$ cat src/rtl/corr_sweep_peak.sv
// ---------------------------------------------------------------------------
// corr_sweep_peak
//
// Moves the correlation scorer's window across every candidate position of
// the frame on a raster grid with pitch STEP, and keeps the highest score
// seen together with the window start where it occurred. A one-cycle oDone
// pulse reports the end of a sweep.
//
// Ports
//   iCLK        system clock
//   iRST        synchronous, active-high reset
//   iStart      single-cycle pulse; starts a sweep, accepted only in IDLE
//   iFinished   scorer finished pulse, one cycle wide
//   iScore      scorer result; valid from the cycle after iFinished
//   oXstart     window X start, driven to the scorer
//   oYstart     window Y start, driven to the scorer
//   oBusy       high from the accepted iStart until oDone
//   oDone       one-cycle pulse when the sweep completes
//   oBestX      X start of the best window
//   oBestY      Y start of the best window
//   oBestScore  best score found
//   oState      debug view of the sweep state machine (IDLE encodes as 0)
//
// Handshake: there is no valid/ready pair. iStart is a request that is taken
// only when the FSM is in IDLE and dropped otherwise; iFinished is a strobe
// that the FSM consumes only in SYNC and RUN and ignores in every other
// state. iScore is sampled exactly once, in the CAPTURE cycle that follows
// a consumed iFinished in RUN.
// ---------------------------------------------------------------------------
module corr_sweep_peak #(
  parameter int FRAME_H = 640,
  parameter int FRAME_V = 480,
  parameter int TPL_H   = 64,
  parameter int TPL_V   = 64,
  parameter int STEP    = 4
) (
  input  logic        iCLK,
  input  logic        iRST,
  input  logic        iStart,
  input  logic        iFinished,
  input  logic [31:0] iScore,
  output logic [12:0] oXstart,
  output logic [12:0] oYstart,
  output logic        oBusy,
  output logic        oDone,
  output logic [12:0] oBestX,
  output logic [12:0] oBestY,
  output logic [31:0] oBestScore,
  output logic [2:0]  oState
);

  localparam int X_MAX = FRAME_H - TPL_H;
  localparam int Y_MAX = FRAME_V - TPL_V;

  localparam logic [13:0] X_MAX_W = 14'(X_MAX);
  localparam logic [13:0] Y_MAX_W = 14'(Y_MAX);
  localparam logic [13:0] STEP_W  = 14'(STEP);

  typedef enum logic [2:0] {
    IDLE    = 3'd0,
    SYNC    = 3'd1,
    RUN     = 3'd2,
    CAPTURE = 3'd3,
    DONE    = 3'd4
  } state_t;

  state_t      state_q, state_d;
  logic [12:0] x_q, x_d;
  logic [12:0] y_q, y_d;
  logic [12:0] pend_x_q, pend_x_d;
  logic [12:0] pend_y_q, pend_y_d;
  logic        pend_last_q, pend_last_d;
  logic        found_q, found_d;
  logic [12:0] best_x_q, best_x_d;
  logic [12:0] best_y_q, best_y_d;
  logic [31:0] best_score_q, best_score_d;

  // Next raster position. Sums are one bit wider than the coordinates so a
  // step past the edge can never wrap back into range.
  logic [13:0] nx;
  logic [13:0] ny;
  logic        x_wrap;
  logic        at_last;

  always_comb begin
    nx      = {1'b0, x_q} + STEP_W;
    ny      = {1'b0, y_q} + STEP_W;
    x_wrap  = (nx > X_MAX_W);
    at_last = x_wrap && (ny > Y_MAX_W);
  end

  always_comb begin
    state_d      = state_q;
    x_d          = x_q;
    y_d          = y_q;
    pend_x_d     = pend_x_q;
    pend_y_d     = pend_y_q;
    pend_last_d  = pend_last_q;
    found_d      = found_q;
    best_x_d     = best_x_q;
    best_y_d     = best_y_q;
    best_score_d = best_score_q;

    unique case (state_q)
      IDLE: begin
        x_d = '0;
        y_d = '0;
        if (iStart) begin
          found_d      = 1'b0;
          best_x_d     = '0;
          best_y_d     = '0;
          best_score_d = '0;
          state_d      = SYNC;
        end
      end

      // The scorer free-runs; the window in flight when the sweep starts
      // was not set up by us, so its result is thrown away. The scorer
      // restarts on this edge and picks up (0,0).
      SYNC: begin
        if (iFinished) begin
          state_d = RUN;
        end
      end

      // The scorer samples the start inputs from the cycle after its
      // finished pulse, so the coordinates must move on this same edge.
      RUN: begin
        if (iFinished) begin
          pend_x_d    = x_q;
          pend_y_d    = y_q;
          pend_last_d = at_last;
          if (!at_last) begin
            if (x_wrap) begin
              x_d = '0;
              y_d = ny[12:0];
            end else begin
              x_d = nx[12:0];
            end
          end
          state_d = CAPTURE;
        end
      end

      // Strict greater-than keeps the earliest raster position on ties;
      // the first capture of a sweep loads unconditionally.
      CAPTURE: begin
        if (!found_q || (iScore > best_score_q)) begin
          best_score_d = iScore;
          best_x_d     = pend_x_q;
          best_y_d     = pend_y_q;
          found_d      = 1'b1;
        end
        state_d = pend_last_q ? DONE : RUN;
      end

      DONE: begin
        x_d     = '0;
        y_d     = '0;
        state_d = IDLE;
      end

      default: begin
        state_d = IDLE;
      end
    endcase
  end

  always_ff @(posedge iCLK) begin
    if (iRST) begin
      state_q      <= IDLE;
      x_q          <= '0;
      y_q          <= '0;
      pend_x_q     <= '0;
      pend_y_q     <= '0;
      pend_last_q  <= 1'b0;
      found_q      <= 1'b0;
      best_x_q     <= '0;
      best_y_q     <= '0;
      best_score_q <= '0;
    end else begin
      state_q      <= state_d;
      x_q          <= x_d;
      y_q          <= y_d;
      pend_x_q     <= pend_x_d;
      pend_y_q     <= pend_y_d;
      pend_last_q  <= pend_last_d;
      found_q      <= found_d;
      best_x_q     <= best_x_d;
      best_y_q     <= best_y_d;
      best_score_q <= best_score_d;
    end
  end

  assign oXstart    = x_q;
  assign oYstart    = y_q;
  assign oBusy      = (state_q != IDLE);
  assign oDone      = (state_q == DONE);
  assign oBestX     = best_x_q;
  assign oBestY     = best_y_q;
  assign oBestScore = best_score_q;
  assign oState     = state_q;

endmodule

$ cat config.mk
export PLATFORM = asap7
export DESIGN_NAME = corr_sweep_peak
export DESIGN_NICKNAME = d
export VERILOG_FILES = /design/src/rtl/corr_sweep_peak.sv
export SDC_FILE = /design/constraint.sdc
export NUM_CORES = 1
export LEC_CHECK = 0
export ABC_AREA = 1
export ABC_CLOCK_PERIOD_IN_PS = 360
export BUFFER_PORTS_ARGS = -buffer_cell BUFx2_ASAP7_75t_R
export CORE_UTILIZATION = 30
export CORNER = TC
export DETAILED_ROUTE_END_ITERATION = 6
export PLACE_DENSITY = 0.48
export SYNTH_ARGS = -nofsm -noshare
export SYNTH_HDL_FRONTEND = slang
export SYNTH_SLANG_ARGS = --single-unit
$ cat constraint.sdc
# times in ps, capacitances in fF
create_clock -name iCLK -period 360 [get_ports iCLK]
set_input_delay 0 -clock iCLK [delete_from_list [all_inputs] [get_ports iCLK]]
set_output_delay 0 -clock iCLK [all_outputs]
set_load 2 [all_outputs]
==> results.json <==
{
  "status": "complete, no violations",
  "internal-power_uw": 636,
  "synth_seq_cells": 94,
  "async_reset_ff_frac": 0,
  "vdd_ir_drop_max_v": 0.00219,
  "synth-compound-area-share": 0.224,
  "post_dp_cell_area_um2": 97.0,
  "netlist.area_leader.share": 0.317,
  "synth_comb_area_leader": "simple AND/OR/NAND/NOR gates",
  "grt_pass1_wl_um": 2940,
  "hold_violations": 0,
  "ant_nets": 0,
  "startpoint_type": "flip-flop",
  "cts_max_level": 3,
  "rsz0062_at_grt": "true",
  "switching_share": 0.366,
  "yosys.area_share.simple": 0.285,
  "slew_violations": 0,
  "grt_pass1_vias": 6190,
  "first_iter_violations": 68,
  "r2r_cells": 11,
  "cts_tree": "done",
  "syn_avg_cell_area_um2": 0.116,
  "r2r-start": "oBestScore[23]",
  "synth-adder-area-share": 0.00910,
  "worstHoldPathCells": 6,
  "hpwl_um": 1310,
  "r2r_end": "oBestScore[1]",
  "highest_layer": "M5",
  "critical_path_arrival_ps": 397,
  "die_h_um": 19.0,
  "clk_latency_ps": 68,
  "netlist.top_cell.by_area": "DFFHQNx1",
  "cts_made_buffers": 9,
  "grt_max_degree": 55,
  "slew_headroom": 0.388,
  "fmax_ghz": 2.89,
  "grt_use_total": 0.0625,
  "synth_xor_area_frac": 0.0556,
  "hold_class": "in2reg",
  "io_pins": 125,
  "cts.path.max_buffers": 2,
  "crit_fanout": 17,
  "maxCapViolCount": 0,
  "cellPowerDensity_mw_per_mm2": 9270,
  "gp_congestion": 0.512,
  "tightest_slew_ps": 196,
  "stdcell_area_um2": 108,
  "yosys_warnings": 1,
  "vias": 6294,
  "whs_endpoint": "oState[1]",
  "min_from": "iStart",
  "layout-drive-gt1-share": 0.382,
  "fin_util": 0.383,
  "die_w_um": 19.0,
  "synth.cell_area_um2": 86.5,
  "io_buffers": 110,
  "leakage_uw": 0.0998,
  "clock_skew_ps": 5.45,
  "finalCritPeriodShare": 0.962,
  "period_minus_slack_ps": 346,
  "area_growth_pct": 25.3,
  "power.share.clock": 0.212,
  "power_uw": 1000,
  "num_rows": 62,
  "initial_utilization": 0.306,
  "ys_types": 29,
  "wl_m3_um": 885,
  "routed_via_density": 5.74,
  "dieArea_um2": 360,
  "nFillCells": 1539,
  "drc": 0,
  "synth_flop_cell": "DFFHQNx1",
  "wl_m2_um": 811,
  "yosys-top-cells-area": "DFFHQNx1 (32%), NAND2x1 (15%), AOI21x1 (9.7%), INVx1 (6.4%), NOR2x1 (5.6%)",
  "drt-wirelength-per-cell_um": 1.67,
  "r2r_slack_ps": 14,
  "core-area_um2": 283,
  "finalWirelength_um": 1830,
  "grt_overflow": 0,
  "cp-end-kind": "flip-flop",
  "clk_pin_slew_worst_paths_ps": 32,
  "comb_power_share": 0.398,
  "cp.required_ps": 411,
  "p_sw_uw": 368,
  "finalSetupViolations": 0,
  "root_buffer": "BUFx4",
  "criticalPathCategory": "reg2reg",
  "pwr-share-seq": 0.389,
  "cts.sinks": 94,
  "wl_m4_um": 72,
  "drt-pass1-iter-count": 3,
  "seq_area_frac_synth": 0.317,
  "synthCells": 745,
  "diodes": 0,
  "nets": 1004
}
-- how the worst max path moves through the flow --
| stage | startpoint | end | slack (ps) | cells after the start |
|---|---|---|---|---|
| floorplan | oYstart[3] | oXstart[9] | 32 | 12 |
| global placement | oBestScore[23] | oBestY[5] | 28 | 11 |
| detailed placement | oBestScore[23] | oBestY[6] | 24 | 11 |
| CTS | oBestScore[23] | oBestScore[27] | 2 | 12 |
| global route | oBestScore[5] | oBestScore[1] | -1 | 13 |
| finish | oBestScore[23] | oBestScore[1] | 14 | 11 |
-- through the flow --
step | setup TNS (ps) | std cells | worst slack (ps) | hold WS (ps)
final | 0 | 1097 | 13.7 | 4.37
after CTS | 0 | 1083 | 2.03 | 1.82
after floorplan | 0 | 758 | 32.3 | 9.78
after detailed placement | 0 | 965 | 24.2 | 33.8
after global routing | -2.58 | 1097 | -1.41 | 1.92
after global placement | 0 | 965 | 27.6 | 33.0
-- layer usage --
metal / global-route usage / vias to the layer above
M5: 0.0204 / 0
M3: 0.126 / 192
M6: 0 / 0
M7: 0 / -
M1: - / 2720
M4: 0.0148 / 79
M2: 0.143 / 3303
-- registers in the layout, summed over array words and instances (netlist names) --
| signal | flops |
|---|---|
| oBestScore | 32 |
| found_q | 1 |
| pend_x_q | 8 |
| oXstart | 8 |
| pend_last_q | 1 |
| oBestY | 11 |
| oState | 3 |
| pend_y_q | 11 |
| oBestX | 8 |
| oYstart | 11 |
-- layout by cell type (no fill, tap or decap), drive strengths merged --
master   count
OA21        40
NOR2        55
OA211        2
AO21        10
XNOR2       17
XOR2        13
NOR3         4
BUF        255
OAI21       40
TIELO       14
AND3        20
CKINVDC      2
OR3          3
NAND3       10
AND2        25
OA22         3
AOI22        2
MAJ          6
DFFHQN      94
AOI21       72
OAI22        1
AO31         1
INV        132
NAND2      151
OR4          1
-- timing repair --
action | CTS | global route
endpoints found under the hold margin | 45 | 0
endpoints found under the setup margin | 0 | 18
setup buffers | 0 | 12
hold buffers | 102 | 0
resized for setup | 0 | 3
-- critical path: stages (launching register included) --
cell and delay, ps:
DFFHQNx1 66, XNOR2x2 40, NOR2x1 16, NAND3x1 23, NOR2x1 18, AND2x2 26, NAND2x1 16, OAI21x1 14
AOI21x1 22, BUFx4 52, NAND2x1 17, AOI21x1 13
-- cell families after synthesis --
logic type	after synthesis
AND/OR/NAND/NOR	269
buffers and inverters	174
AO/OA/AOI/OAI	171
flip-flops	94
XOR/XNOR	30
adder cells (fa/ha/maj)	6
other	1
-- layout make-up --
type	count	area (um^2)	share of cell area
Clock buffer	12	1.68	0.0155
Clock inverter	4	0.787	0.00726
Inverter	130	5.76	0.0531
Multi-Input combinational cell	476	49.6	0.458
Sequential cell	94	27.4	0.253
Tap cell	124	3.62	0.0334
Tie cell	14	0.612	0.00565
Timing Repair Buffer	243	18.9	0.175
-- power groups by stage --
stage / Combinational, uW / Sequential [uW] / Clock, uW
final: 400 / 391 / 213
after global routing: 425 / 394 / 228
after CTS: 395 / 392 / 219
after floorplan: 299 / 406 / 0
after detailed placement: 375 / 406 / 0
after global placement: 375 / 406 / 0
-- Yosys cell counts, types with 2 or more instances --
cell / instances
BUFx3: 2
NOR3x1: 4
NOR2x1: 55
XNOR2x2: 17
OAI21x1: 40
AND2x2: 25
AOI22x1: 2
OA21x2: 40
DFFHQNx1: 94
MAJx2: 6
AOI21x1: 72
NAND3x1: 10
OR3x1: 3
BUFx4f: 2
INVx2: 4
AND3x1: 20
OA211x2: 2
INVx1: 126
BUFx2: 35
BUFx6f: 5
XOR2x2: 13
AO21x1: 10
OA22x2: 3
NAND2x1: 150
Power figures use the tool's default switching activity.
